==> config.mk <==
export PLATFORM = asap7
export DESIGN_NAME = zeta_addr_gen
export DESIGN_NICKNAME = d
export VERILOG_FILES = /design/src/rtl/zeta_addr_gen.sv
export SDC_FILE = /design/constraint.sdc
export NUM_CORES = 1
export LEC_CHECK = 0
export BUFFER_PORTS_ARGS = -buffer_cell BUFx3_ASAP7_75t_R
export CORE_MARGIN = 1.2
export CORE_UTILIZATION = 49
export CORNER = BC
export CTS_CLUSTER_DIAMETER = 20
export DETAILED_ROUTE_END_ITERATION = 10
export HOLD_SLACK_MARGIN = 6.0
export PLACE_DENSITY = 0.78
export REMOVE_ABC_BUFFERS = 1
export SETUP_SLACK_MARGIN = 5.0
export SLEW_MARGIN = 20
export SYNTH_ARGS = -nofsm -noshare
export SYNTH_HDL_FRONTEND = slang
export SYNTH_SLANG_ARGS = --single-unit
export TNS_END_PERCENT = 30
==> constraint.sdc <==
# times in ps, capacitances in fF
create_clock -name clk -period 140 [get_ports clk]
set_input_delay 28 -clock clk [delete_from_list [all_inputs] [get_ports clk]]
set_output_delay 28 -clock clk [all_outputs]
set_load 10 [all_outputs]
==> src/rtl/zeta_addr_gen.sv <==
// rtl/zeta_addr_gen.sv - per-stage twiddle index, valid and completion generator for the dual-lane NTT
// Optional inverse-index mode chain: ZETA_INTT_EN
`ifndef NTT_STAGE_CNT
`define NTT_STAGE_CNT 7
`endif

module zeta_addr_gen #(
    parameter int BF_LAT = 3
) (
    input  logic                      clk,
    input  logic                      rst_n,
    input  logic                      in_valid,
    input  logic                      in_intt,
    output logic [`NTT_STAGE_CNT-2:0] rom_addr [2][`NTT_STAGE_CNT],
    output logic [`NTT_STAGE_CNT-1:0] stage_valid,
    output logic                      poly_done,
    output logic                      busy
);
    localparam int S  = `NTT_STAGE_CNT;
    localparam int A  = S - 1;
    localparam int L  = (S - 1) * BF_LAT;
    localparam int ML = (L > 1) ? L - 1 : 1;
    localparam logic [S-1:0] C_EXT = {1'b1, {A{1'b0}}};

    logic         in_beat;
    logic [L-1:0] vchain_q, vchain_d;
    logic [A-1:0] cnt0_q, cnt0_d;
    logic [S-1:0] cnt_nz;
    logic         last_done;
    logic         poly_done_q, poly_done_d;

    // Reset also masks the combinational stage-0 strobe.
    assign in_beat = in_valid & rst_n;

    always_comb begin
        vchain_d    = vchain_q;
        vchain_d[0] = in_beat;
        for (int k = 1; k < L; k++) begin
            vchain_d[k] = vchain_q[k-1];
        end
        cnt0_d      = in_beat ? cnt0_q + 1'b1 : cnt0_q;
        poly_done_d = last_done;
    end

    always_ff @(posedge clk) begin
        if (!rst_n) begin
            vchain_q    <= '0;
            cnt0_q      <= '0;
            poly_done_q <= 1'b0;
        end else begin
            vchain_q    <= vchain_d;
            cnt0_q      <= cnt0_d;
            poly_done_q <= poly_done_d;
        end
    end

`ifdef ZETA_INTT_EN
    logic          mode_cur;
    logic          mode_q, mode_d;
    logic [ML-1:0] mchain_q, mchain_d;

    // Mode is captured on beat 0 and reused for the rest of the polynomial.
    assign mode_cur = (cnt0_q == '0) ? in_intt : mode_q;

    always_comb begin
        mode_d      = in_beat ? mode_cur : mode_q;
        mchain_d    = mchain_q;
        mchain_d[0] = mode_cur;
        for (int k = 1; k < ML; k++) begin
            mchain_d[k] = mchain_q[k-1];
        end
    end

    always_ff @(posedge clk) begin
        if (!rst_n) begin
            mode_q   <= 1'b0;
            mchain_q <= '0;
        end else begin
            mode_q   <= mode_d;
            mchain_q <= mchain_d;
        end
    end
`else
    logic unused_intt;
    assign unused_intt = in_intt;
`endif

    assign stage_valid[0] = in_beat;
    assign rom_addr[0][0] = '0;
    assign rom_addr[1][0] = '0;
    assign cnt_nz[0]      = |cnt0_q;

    for (genvar i = 1; i < S; i++) begin : g_stage
        // The address register is loaded one cycle ahead of the stage strobe,
        // so the counter advances on the chain tap just before it.
        localparam int TAP = i * BF_LAT - 2;
        localparam logic [S-1:0] MASK = {S{1'b1}} >> (S - i);

        logic         pre_v;
        logic         pre_m;
        logic [A-1:0] cnt_q, cnt_d;
        logic [A-1:0] a0_q, a0_d;
        logic [A-1:0] a1_q, a1_d;
        logic [S-1:0] k0, k1;

        if (TAP < 0) begin : g_head
            assign pre_v = in_beat;
`ifdef ZETA_INTT_EN
            assign pre_m = mode_cur;
`else
            assign pre_m = 1'b0;
`endif
        end else begin : g_tap
            assign pre_v = vchain_q[TAP];
`ifdef ZETA_INTT_EN
            assign pre_m = mchain_q[TAP];
`else
            assign pre_m = 1'b0;
`endif
        end

        always_comb begin
            k0 = {1'b0, cnt_q} >> (S - i);
            k1 = ({1'b0, cnt_q} + C_EXT) >> (S - i);
            if (pre_m) begin
                k0 = MASK - k0;
                k1 = MASK - k1;
            end
            cnt_d = pre_v ? cnt_q + 1'b1 : cnt_q;
            a0_d  = pre_v ? k0[A-1:0] : a0_q;
            a1_d  = pre_v ? k1[A-1:0] : a1_q;
        end

        always_ff @(posedge clk) begin
            if (!rst_n) begin
                cnt_q <= '0;
                a0_q  <= '0;
                a1_q  <= '0;
            end else begin
                cnt_q <= cnt_d;
                a0_q  <= a0_d;
                a1_q  <= a1_d;
            end
        end

        if (i == S - 1) begin : g_last
            assign last_done = pre_v & (&cnt_q);
        end

        assign cnt_nz[i]      = |cnt_q;
        assign stage_valid[i] = vchain_q[i*BF_LAT-1];
        assign rom_addr[0][i] = a0_q;
        assign rom_addr[1][i] = a1_q;
    end

    assign poly_done = poly_done_q;
    assign busy      = (|vchain_q) | (|cnt_nz);

endmodule
==> impl_metrics.sql, run 1 <==
INSERT INTO impl_metrics (metric_group, metric, value, unit) VALUES
('hold_path', 'holdCritPathClass', 'in2reg', ''),
('detailed_routing', 'vias', '3349', ''),
('cells_and_area', 'area_growth', '26.9', '%'),
('clock_network', 'tritoncts.num_buffers', '9', ''),
('critical_path', 'timing.critical_path.from_type', 'flip-flop', ''),
('detailed_routing', 'count_of_tritonroute_iterations_in_the_first_routing_pass', '4', ''),
('clock_network', 'tritoncts', 'done', ''),
('die', 'dieHeight', '12.6', 'um'),
('critical_path', 'path_common_cell', 'AND4x1_ASAP7_75t_R', ''),
('critical_path', 'worstSetupPathDepth', '5', ''),
('timing', 'maxSlewHeadroom', '78.3', '%'),
('timing', 'setup_tns', '-569', 'ps'),
('grt', 'largest_net_degree_at_the_start_of_global_routing', '35', ''),
('timing', 'finalClockSkew', '4.21', 'ps'),
('cells_and_area', 'area.sequential', '23.9', 'um2'),
('pwr', 'ir_drop', '8770', 'uV'),
('synth', 'synth_cell_types', '22', ''),
('detailed_routing', 'drc', '0', ''),
('timing', 'whs', '8.52', 'ps'),
('place', 'routability_cong', '0.560', ''),
('cells_and_area', 'drive_gt1_share', '46.9', '%'),
('clock_network', 'worst_setup_hold_path_clk_slew', '29', 'ps'),
('job', 'cap_viol_max_count', '0', ''),
('clock_network', 'clock_tree.htree_level_count', '3', ''),
('synth', 'synth.cell_area', '51.1', 'um2'),
('timing', 'share_of_the_clock_period_used_by_the_worst_path', '160', '%'),
('timing', 'timing_max_transition_violations_final', '0', ''),
('clock_network', 'tritoncts_num_sinks', '82', ''),
('critical_path', 'worst-setup-path-type', 'reg2out', ''),
('grt', 'globalRouteTotalUtil', '7.01', '%'),
('cells_and_area', 'diodes', '0', ''),
('detailed_routing', 'routed-wl-m4', '72', 'um'),
('timing', 'post-route-worst-setup-slack', '-84.0', 'ps'),
('place', 'placed_cells', '546', ''),
('die', 'die_width', '12.6', 'um'),
('grt', 'first_global_vias', '3216', ''),
('critical_path', 'number_of_cells_traversed_by_the_worst_register_to_register_path', '5', ''),
('grt', 'globalRouteOverflowTotal', '0', ''),
('detailed_routing', 'm3_wirelength', '453', 'um'),
('pwr', 'report.power.total', '1.59', 'mW'),
('critical_path', 'capturing_instance_or_port_of_the_critical_path', 'busy', ''),
('die', 'core-area', '101', 'um2'),
('critical_path', 'timing.reg2reg.setup_slack', '-15', 'ps'),
('clock_network', 'postCtsHoldBufs', '0', ''),
('clock_network', 'clock_latency', '47', 'ps'),
('die', 'die_area', '159', 'um2'),
('critical_path', 'rr_startpoint', 'vchain_q[4]', ''),
('timing', 'grt_setup_unrepaired', 'yes', ''),
('critical_path', 'critical_path.top_delay_family', 'simple AND/OR/NAND/NOR gates', ''),
('pwr', 'power-per-cell-area', '24600', 'nW/um2'),
('synth', 'postSynthCellCount', '396', ''),
('critical_path', 'timing.critical_path.from', 'vchain_q[15]', ''),
('cells_and_area', 'multi_input_area', '18.8', 'um2'),
('clock_network', 'clockRootBuffer', 'BUFx2_ASAP7_75t_R', ''),
('synth', 'synth.yosys.warnings', '1', ''),
('cells_and_area', 'final_area', '64.8', 'um2'),
('detailed_routing', 'ant_nets', '0', ''),
('synth', 'synthesis.area_per_instance', '0.129', 'um2'),
('timing', 'timing.final.setup_violations', '65', ''),
('critical_path', 'timing.critical_path.required', '112', 'ps'),
('status', 'run_status', 'finished, violations left', ''),
('place', 'dp.final_hpwl', '686', 'um'),
('cells_and_area', 'final_cells', '581', ''),
('pwr', 'power_report.internal_total', '1.14', 'mW'),
('status', 'violations', 'negative setup slack', ''),
('detailed_routing', 'detail_route.wirelength', '903', 'um'),
('critical_path', 'crit_arrival', '196', 'ps'),
('critical_path', 'endpoint_type_of_the_worst_setup_path', 'output pin', ''),
('synth', 'number_of_register_bits_inferred_by_synthesis', '82', ''),
('die', 'initial_cell_density_of_the_core', '50.4', '%'),
('cells_and_area', 'layout.nets', '506', '');
==> cell usage in the layout (no fill, tap or decap) <==
cell type,Yosys,layout
NOR2x1_ASAP7_75t_R,8,8
INVx6_ASAP7_75t_R,0,1
OR3x1_ASAP7_75t_R,8,8
XOR2x2_ASAP7_75t_R,11,11
BUFx2_ASAP7_75t_R,79,11
OA211x2_ASAP7_75t_R,15,15
OR2x2_ASAP7_75t_R,11,11
OA21x2_ASAP7_75t_R,5,5
OR4x1_ASAP7_75t_R,2,2
AOI21x1_ASAP7_75t_R,1,1
XNOR2x2_ASAP7_75t_R,1,1
BUFx3_ASAP7_75t_R,0,88
OR5x1_ASAP7_75t_R,6,6
INVx3_ASAP7_75t_R,0,2
AND3x1_ASAP7_75t_R,26,26
INVx2_ASAP7_75t_R,0,20
NAND2x1_ASAP7_75t_R,34,34
OAI21x1_ASAP7_75t_R,8,8
INVx5_ASAP7_75t_R,0,1
TIELOx1_ASAP7_75t_R,1,48
INVx1_ASAP7_75t_R,45,24
BUFx12_ASAP7_75t_R,0,2
AND5x1_ASAP7_75t_R,7,7
AND4x1_ASAP7_75t_R,10,10
XNOR2x1_ASAP7_75t_R,5,5
AND2x2_ASAP7_75t_R,27,27
BUFx6f_ASAP7_75t_R,4,43
DFFHQNx1_ASAP7_75t_R,82,82
==> synthesized netlist by cell type, drive strengths merged <==
master / number / area share [%]
BUF: 83 / 12
OAI21: 8 / 1.8
NOR2: 8 / 1.4
INV: 45 / 3.9
NAND2: 34 / 5.8
AND4: 10 / 2.0
AND3: 26 / 4.5
XNOR2: 6 / 2.0
AOI21: 1 / 0.23
OR5: 6 / 1.4
OR4: 2 / 0.40
OA211: 15 / 3.4
OR2: 11 / 1.9
AND5: 7 / 1.6
TIELO: 1 / 0.086
DFFHQN: 82 / 47
AND2: 27 / 4.6
XOR2: 11 / 3.5
OA21: 5 / 1.0
OR3: 8 / 1.4
==> how the worst min path moves through the flow <==
stage	startpoint	end	slack [ps]	cells past startpoint
6_report	in_valid	vchain_q[0]	9	4
2_1_floorplan	rst_n	cnt0_q[1]	27	1
5_1_grt	in_valid	vchain_q[0]	7	4
3_3_place_gp	g_stage[5].a1_q[4]	g_stage[5].a1_q[4]	36	1
4_1_cts	in_valid	cnt0_q[1]	7	4
3_5_place_dp	g_stage[5].a1_q[4]	g_stage[5].a1_q[4]	37	1
==> layout make-up <==
class                      count  area share [%]
clock buffer                  13            1.96
inverter                      45            3.60
sequential                    82            36.9
tap                           74            3.33
multi-input combinational    185            29.0
clock inverter                 3           0.382
tie                           48            3.24
timing repair buffer         131            21.6
==> timing repair <==
action | in CTS | in global routing
gates resized for setup | 71 | 36
hold endpoints to repair | 0 | 0
endpoints found under the setup margin | 71 | 80
setup buffers | 19 | 3
pin swaps | 37 | 13
==> worst register-to-register path, delay by kind of cell (launching register included) <==
kind	cells	stage delay, ps
xor+xnor	1	9
buf+inv	1	21
flops	1	42
simple gates	3	76
==> logic make-up after synthesis <==
group	Yosys count	synth area share, %
AND/OR/NAND/NOR	139	24.9
buffers and inverters	128	16.3
flip-flops	82	46.8
AO/OA/AOI/OAI	29	6.48
XOR/XNOR	17	5.48
other	1	0.0856
==> layer usage <==
layer,part of all wire [%],track usage (%),up-vias
M1,-,-,1360
M2,36,14.5,1720
M3,50,14.2,195
M4,8.0,2.16,74
M5,5.5,3.31,0
M6,0,0,0
M7,0,0,-
==> flip-flops by register name (all words and copies together) (netlist names) <==
name           count
g_stage.cnt_q     36
g_stage.a1_q      20
vchain_q          18
cnt0_q             6
g_stage.a0_q       1
poly_done          1
==> power groups by stage <==
| stage | combinational [mW] | clock (mW) | sequential [mW] |
|---|---|---|---|
| 6_report | 0.189 | 0.517 | 0.888 |
| 5_1_grt | 0.195 | 0.543 | 0.889 |
| 4_1_cts | 0.188 | 0.521 | 0.888 |
| 3_5_place_dp | 0.182 | 0 | 0.924 |
| 3_3_place_gp | 0.181 | 0 | 0.923 |
| 2_1_floorplan | 0.143 | 0 | 0.926 |
==> per-stage QoR <==
step	utilization, %	setup WS [ps]
2_1_floorplan	-	-67.4
3_3_place_gp	58.1	-42.2
3_5_place_dp	58.1	-43.6
4_1_cts	62.8	-86.3
5_1_grt	63.9	-91.6
6_report	63.9	-84.0
No activity file was read; power rests on OpenSTA's default activity.
==> run 2, diff against run 1 <==
Settings changed: CELL_PAD_IN_SITES_DETAIL_PLACEMENT set to 1, CELL_PAD_IN_SITES_GLOBAL_PLACEMENT set to 2, CORE_UTILIZATION 49 to 31.
==> run 2 against run 1 <==
  * The flow still finishes with violations (negative setup slack)
  * Final cell count up 4.3%
  * Clock power increased by 13%
  * Utilization down 22 points
  * Sequential power about the same
  * Routed wire length rose by 9.5%
  * Sequential share of layout area shrank 0.64 points
  * Maximum frequency decreased by 0.20%
  * Final area increased by 1.8%
  * Combinational power about the same
==> impl_metrics.sql, run 2 (synthesized netlist as in run 1, its figures left out) <==
INSERT INTO impl_metrics (metric_group, metric, value, unit) VALUES
('detailed_routing', 'drc', '0', ''),
('timing', 'report.final.hold_viol_count', '0', ''),
('critical_path', 'reg2reg_to', 'g_stage[2].cnt_q[5]', ''),
('critical_path', 'number_of_cells_traversed_by_the_worst_register_to_register_path', '6', ''),
('hold_path', 'timing.hold.worst_endpoint', 'cnt0_q[0]', ''),
('hold_path', 'number_of_cells_on_the_worst_hold_path', '3', ''),
('grt', 'gr-usage-m4', '2.58', '%'),
('die', 'die_area', '232', 'um2'),
('detailed_routing', 'avgViaCountPerCell', '5.47', ''),
('cells_and_area', 'area.sequential', '23.9', 'um2'),
('grt', 'grt-busiest-layer', 'M2', ''),
('grt', 'largest_net_degree_at_the_start_of_global_routing', '36', ''),
('pwr', 'power_frac_clock', '35.0', '%'),
('timing', 'timing_max_transition_violations_final', '0', ''),
('cells_and_area', 'total_of_fill_cells_in_the_finished_design', '992', ''),
('hold_path', 'hp-start', 'in_valid', ''),
('die', 'ios', '97', ''),
('timing', 'finalClockSkew', '2.83', 'ps'),
('critical_path', 'critical-path-slowest-cell', 'DFFHQNx1_ASAP7_75t_R', ''),
('die', 'site_row_count', '46', ''),
('grt', 'grt_pass1_wl', '1550', 'um'),
('critical_path', 'timing.critical_path.cells', 'AND4x1 -> AND5x1 -> AND4x1 -> NAND2x1 -> BUFx6f', ''),
('critical_path', 'cp_slowest_stage_delay', '41', 'ps'),
('clock_network', 'max-clock-path-buffers', '2', ''),
('grt', 'globalRouteTotalUtil', '5.29', '%'),
('timing', 'whs', '9.76', 'ps'),
('die', 'core-area', '158', 'um2'),
('timing', 'max_freq', '4450', 'MHz'),
('pwr', 'p_seq_share', '53.5', '%'),
('critical_path', 'endpoint_type_of_the_worst_setup_path', 'output pin', ''),
('pwr', 'static_power_due_to_leakage', '53.1', 'nW'),
('die', 'dieHeight', '15.2', 'um'),
('critical_path', 'crit_fanout', '2', ''),
('grt', 'first_global_vias', '3342', ''),
('place', 'routability_cong', '0.536', ''),
('status', 'violations', 'negative setup slack', ''),
('grt', 'globalRouteOverflowTotal', '0', ''),
('die', 'initial_cell_density_of_the_core', '32.3', '%'),
('timing', 'finalWorstPathRequiredPeriod', '224', 'ps'),
('critical_path', 'worst-setup-path-type', 'reg2out', ''),
('grt', 'm2_track_demand_over_resource_in_global_routing', '11.4', '%'),
('timing', 'maxSlewHeadroom', '79.7', '%'),
('pwr', 'switching_share', '27.0', '%'),
('cells_and_area', 'final_cell_mix', 'BUFx3_ASAP7_75t_R, DFFHQNx1_ASAP7_75t_R, TIELOx1_ASAP7_75t_R, BUFx6f_ASAP7_75t_R, NAND2x1_ASAP7_75t_R', ''),
('pwr', 'ir_drop', '5430', 'uV'),
('timing', 'timing.final.setup_violations', '59', ''),
('cells_and_area', 'largest_registers', 'g_stage.cnt_q x36, g_stage.a1_q x20, vchain_q x18', ''),
('clock_network', 'clock_tree.htree_level_count', '3', ''),
('clock_network', 'worst_setup_hold_path_clk_slew', '18', 'ps'),
('pwr', 'power-per-cell-area', '25200', 'nW/um2'),
('detailed_routing', 'ant_nets', '0', ''),
('pwr', 'report.power.total', '1.66', 'mW'),
('critical_path', 'timing.critical_path.from_type', 'flip-flop', ''),
('cells_and_area', 'layout.nets', '514', ''),
('critical_path', 'timing.critical_path.required', '112', 'ps'),
('critical_path', 'path_common_cell', 'AND4x1_ASAP7_75t_R', ''),
('pwr', 'power.switching', '0.450', 'mW'),
('grt', 'grt_util_m3', '10.1', '%'),
('cells_and_area', 'largest_register_ffs', '36', ''),
('hold_path', 'holdCritPathClass', 'in2reg', ''),
('cells_and_area', 'regMostFlops', 'g_stage.cnt_q', ''),
('clock_network', 'clockRootBuffer', 'BUFx4_ASAP7_75t_R', ''),
('detailed_routing', 'avgRoutedWirePerCell', '1.63', 'um'),
('die', 'die_width', '15.2', 'um'),
('detailed_routing', 'detail_route.wirelength', '989', 'um'),
('cells_and_area', 'drive_gt1_share', '47.5', '%'),
('timing', 'timing_worst_slew_pin_value', '64.9', 'ps'),
('cells_and_area', 'multi_input_area', '18.8', 'um2'),
('place', 'dp.final_hpwl', '752', 'um'),
('clock_network', 'clock_latency', '47', 'ps'),
('cells_and_area', 'area_growth', '29.1', '%'),
('pwr', 'power_report.internal_total', '1.21', 'mW'),
('status', 'run_status', 'finished, violations left', ''),
('clock_network', 'tritoncts.num_buffers', '9', ''),
('detailed_routing', 'vias', '3314', ''),
('cells_and_area', 'diodes', '0', ''),
('cells_and_area', 'final_common_cell', 'BUFx3_ASAP7_75t_R', ''),
('critical_path', 'crit_arrival', '196', 'ps'),
('timing', 'grt_setup_unrepaired', 'yes', ''),
('critical_path', 'rr_startpoint', 'g_stage[2].cnt_q[0]', ''),
('critical_path', 'timing.reg2reg.setup_slack', '-14', 'ps'),
('pwr', 'combinational_share_of_power', '11.5', '%'),
('detailed_routing', 'count_of_tritonroute_iterations_in_the_first_routing_pass', '4', ''),
('place', 'io_buffers', '47', ''),
('detailed_routing', 'drt-initial-drc-count', '55', ''),
('timing', 'share_of_the_clock_period_used_by_the_worst_path', '160', '%'),
('job', 'cap_viol_max_count', '0', ''),
('clock_network', 'tritoncts_num_sinks', '82', ''),
('timing', 'post-route-worst-setup-slack', '-84.5', 'ps'),
('clock_network', 'tritoncts', 'done', '');
run 2: power groups by stage:
stage               logic, mW  clock network (mW)  registers (mW)
global route            0.197               0.615           0.890
CTS                     0.188               0.588           0.891
detailed placement      0.182                   0           0.924
finish                  0.191               0.583           0.890
floorplan               0.143                   0           0.926
global placement        0.181                   0           0.924
run 2: worst max path at each step:
stage | from | to | slack (ps) | cells past startpoint
finish | g_stage[5].cnt_q[4] | busy | -84 | 5
global route | g_stage[2].cnt_q[0] | busy | -91 | 5
CTS | g_stage[4].cnt_q[3] | busy | -86 | 5
floorplan | vchain_q[13] | busy | -67 | 4
detailed placement | g_stage[4].cnt_q[3] | busy | -38 | 5
global placement | g_stage[1].cnt_q[5] | busy | -38 | 5
run 2: timing repair:
action                                  4_1_cts  5_1_grt
hold buffers                                  0        1
pin swaps                                    25       15
cloned                                        0        0
setup buffers                                18        8
gates resized for setup                      70       29
endpoints found under the setup margin       74       72
hold endpoints to repair                      0        1
run 2: per-stage QoR:
stage	std cells	utilization [%]	cell area, um2	TNS, ps	setup slack [ps]
2_1_floorplan	360	-	46.8	-244	-67.4
3_3_place_gp	568	37.7	59.7	-229	-38.0
3_5_place_dp	568	37.7	59.7	-264	-37.8
4_1_cts	599	40.9	64.8	-569	-86.4
5_1_grt	606	41.7	65.9	-807	-90.6
6_report	606	41.7	65.9	-463	-84.5
run 2: cell type report:
class | count | share of cell area (%)
multi-input cells | 185 | 28.5
repair buffers | 139 | 21.9
clock inverters | 1 | 0.111
clock buffers | 14 | 2.50
well taps | 92 | 4.07
tie cells | 48 | 3.18
flip-flops and latches | 82 | 36.3
inverters | 45 | 3.47
run 2: critical path: cells and delay by family (launching register included):
| kind | cells | cell delay [ps] |
|---|---|---|
| DFF | 1 | 41 |
| buffers and inverters | 1 | 17 |
| and+or+nand+nor | 4 | 89 |
run 2: per-layer routing:
| layer | share of wire (%) | wire length (um) |
|---|---|---|
| M7 | 0 | 0 |
| M6 | 0 | 0 |
| M5 | 3.4 | 34 |
| M4 | 9.0 | 89 |
| M3 | 47 | 461 |
| M2 | 41 | 404 |
==> run 3, diff against run 2 <==
Settings changed: CORE_MARGIN 1.2 to not set.
==> run 3 against run 2 <==
  * The flow still finishes with violations (negative setup slack)
  * Hold slack worse by 2.0 ps
  * Die area is 5.2% lower
  * Non-clock buffer count is 7 higher
  * Critical endpoint unchanged
==> impl_metrics.sql, run 3 (synthesized netlist as in run 1, its figures left out) <==
INSERT INTO impl_metrics (metric_group, metric, value, unit) VALUES
('status', 'run_status', 'finished, violations left', ''),
('status', 'violations', 'negative setup slack', ''),
('timing', 'share_of_the_clock_period_used_by_the_worst_path', '159', '%'),
('grt', 'gr-usage-m4', '2.61', '%'),
('detailed_routing', 'count_of_tritonroute_iterations_in_the_first_routing_pass', '3', ''),
('critical_path', 'timing.critical_path.cells', 'AND4x1 -> AND5x1 -> AND4x1 -> NAND2x1 -> BUFx6f', ''),
('place', 'routability_cong', '0.522', ''),
('critical_path', 'crit_arrival', '194', 'ps'),
('clock_network', 'worst_setup_hold_path_clk_slew', '19', 'ps'),
('detailed_routing', 'vias', '3372', ''),
('detailed_routing', 'detail_route.wirelength', '987', 'um'),
('timing', 'maxSlewHeadroom', '78.5', '%'),
('grt', 'grt-busiest-layer', 'M2', ''),
('die', 'die_width', '14.8', 'um'),
('detailed_routing', 'avgRoutedWirePerCell', '1.60', 'um'),
('timing', 'post-route-worst-setup-slack', '-82.3', 'ps'),
('place', 'dp.final_hpwl', '743', 'um'),
('die', 'dieHeight', '14.8', 'um'),
('clock_network', 'tritoncts.num_buffers', '9', ''),
('cells_and_area', 'drive_gt1_share', '47.8', '%'),
('cells_and_area', 'final_area', '66.2', 'um2'),
('clock_network', 'tritoncts', 'done', ''),
('timing', 'grt_setup_unrepaired', 'yes', ''),
('place', 'pre_cts_slack', '-37.4', 'ps'),
('cells_and_area', 'largest_register_ffs', '36', ''),
('timing', 'timing_worst_slew_pin_value', '68.6', 'ps'),
('place', 'io_buffers', '47', ''),
('grt', 'first_global_vias', '3380', ''),
('die', 'ios', '97', ''),
('critical_path', 'critical-path-slowest-cell', 'DFFHQNx1_ASAP7_75t_R', ''),
('detailed_routing', 'ant_nets', '0', ''),
('critical_path', 'path_common_cell', 'AND4x1_ASAP7_75t_R', ''),
('job', 'cap_viol_max_count', '0', ''),
('critical_path', 'worst-setup-path-type', 'reg2out', ''),
('detailed_routing', 'avgViaCountPerCell', '5.48', ''),
('grt', 'grt_util_m3', '10.7', '%'),
('critical_path', 'timing.critical_path.required', '112', 'ps'),
('critical_path', 'endpoint_type_of_the_worst_setup_path', 'output pin', ''),
('hold_path', 'holdCritPathClass', 'in2reg', ''),
('grt', 'grt_pass1_wl', '1590', 'um'),
('critical_path', 'crit_fanout', '2', ''),
('grt', 'globalRouteOverflowTotal', '0', ''),
('critical_path', 'timing.critical_path.from_type', 'flip-flop', ''),
('place', 'placed_cells', '574', ''),
('cells_and_area', 'final_cells', '615', ''),
('cells_and_area', 'final_cell_mix', 'BUFx3_ASAP7_75t_R, DFFHQNx1_ASAP7_75t_R, TIELOx1_ASAP7_75t_R, BUFx6f_ASAP7_75t_R, NAND2x1_ASAP7_75t_R', ''),
('die', 'initial_cell_density_of_the_core', '31.5', '%'),
('clock_network', 'tritoncts_num_sinks', '82', ''),
('timing', 'finalClockSkew', '3.23', 'ps'),
('timing', 'max_freq', '4500', 'MHz'),
('clock_network', 'clock_latency', '49', 'ps'),
('cells_and_area', 'final_common_cell', 'BUFx3_ASAP7_75t_R', ''),
('die', 'site_row_count', '47', ''),
('cells_and_area', 'area_growth', '29.5', '%'),
('timing', 'report.final.hold_viol_count', '0', ''),
('detailed_routing', 'm3_wirelength', '464', 'um'),
('clock_network', 'clockRootBuffer', 'BUFx4_ASAP7_75t_R', ''),
('detailed_routing', 'drc', '0', ''),
('cells_and_area', 'layout.nets', '521', ''),
('timing', 'finalWorstPathRequiredPeriod', '222', 'ps'),
('cells_and_area', 'regMostFlops', 'g_stage.cnt_q', ''),
('timing', 'timing.final.setup_violations', '63', ''),
('clock_network', 'max-clock-path-buffers', '2', ''),
('cells_and_area', 'largest_registers', 'g_stage.cnt_q x36, g_stage.a1_q x20, vchain_q x18', ''),
('critical_path', 'cp_slowest_stage_delay', '43', 'ps'),
('grt', 'globalRouteTotalUtil', '5.55', '%'),
('detailed_routing', 'drt-initial-drc-count', '83', ''),
('detailed_routing', 'drt-m2-wl', '404', 'um'),
('pwr', 'ir_drop', '5360', 'uV'),
('die', 'die_area', '220', 'um2'),
('clock_network', 'clock_tree.htree_level_count', '3', ''),
('pwr', 'power-per-cell-area', '24500', 'nW/um2'),
('grt', 'largest_net_degree_at_the_start_of_global_routing', '33', ''),
('timing', 'timing_max_transition_violations_final', '0', ''),
('pwr', 'static_power_due_to_leakage', '53.4', 'nW'),
('detailed_routing', 'routed-wl-m4', '81', 'um'),
('cells_and_area', 'diodes', '0', ''),
('grt', 'm2_track_demand_over_resource_in_global_routing', '11.7', '%'),
('place', 'placed_cell_area', '60.2', 'um2'),
('die', 'core-area', '162', 'um2');
-- run 3: worst paths after layout --
kind | from | to | slack [ps] | cells past startpoint
worst max-delay path | g_stage[6].cnt_q[4] | busy | -82 | 5
worst min-delay path | rst_n | vchain_q[0] | 8 | 4
worst max register to register | vchain_q[13] | g_stage[5].cnt_q[5] | -13 | 5
worst min register to register | vchain_q[3] | vchain_q[4] | 43 | 2
-- run 3: power breakdown --
group	switching [mW]	leakage, nW	internal (mW)	total (mW)
registers	0.00402	13.5	0.885	0.889
logic	0.151	38.7	0.0400	0.191
clock network	0.315	1.19	0.228	0.543
total	0.471	53.4	1.15	1.62
-- run 3: worst max-delay path: cells and delay by family (launching register included) --
| kind | cells | cell delay (ps) |
|---|---|---|
| simple gates | 4 | 84 |
| flops | 1 | 43 |
| buf+inv | 1 | 17 |
-- run 3: cell type report --
| class | count | area, um2 |
|---|---|---|
| inverter | 45 | 2.23 |
| clock inverter | 4 | 0.321 |
| clock buffer | 11 | 1.22 |
| timing repair buffer | 146 | 14.8 |
| sequential | 82 | 23.9 |
| multi-input combinational | 185 | 18.8 |
| fill | 1016 | 96.2 |
| tie | 48 | 2.10 |
| tap | 94 | 2.74 |
-- run 3: per-stage QoR --
| step | hold WS (ps) | TNS, ps | utilization (%) | total power [mW] |
|---|---|---|---|---|
| 2_1_floorplan | 27.5 | -244 | - | 1.07 |
| 3_3_place_gp | 36.0 | -252 | 37.0 | 1.11 |
| 3_5_place_dp | 36.7 | -292 | 37.0 | 1.11 |
| 4_1_cts | 6.28 | -621 | 40.0 | 1.63 |
| 5_1_grt | 5.51 | -883 | 40.7 | 1.66 |
| 6_report | 7.73 | -513 | 40.7 | 1.62 |
-- run 3: what timing repair did --
| item | 4_1_cts | 5_1_grt |
|---|---|---|
| gates resized for setup | 71 | 20 |
| hold endpoints to repair | 0 | 3 |
| endpoints found under the setup margin | 74 | 71 |
| pin swaps | 29 | 14 |
| setup buffers | 18 | 14 |
| hold buffers | 0 | 2 |
| gates cloned | 0 | 0 |
-- run 3: layer usage --
layer / part of all wire (%) / up-vias
M7: 0 / -
M6: 0 / 0
M5: 3.6 / 0
M4: 8.2 / 50
M3: 47 / 164
M2: 41 / 1770
M1: - / 1388
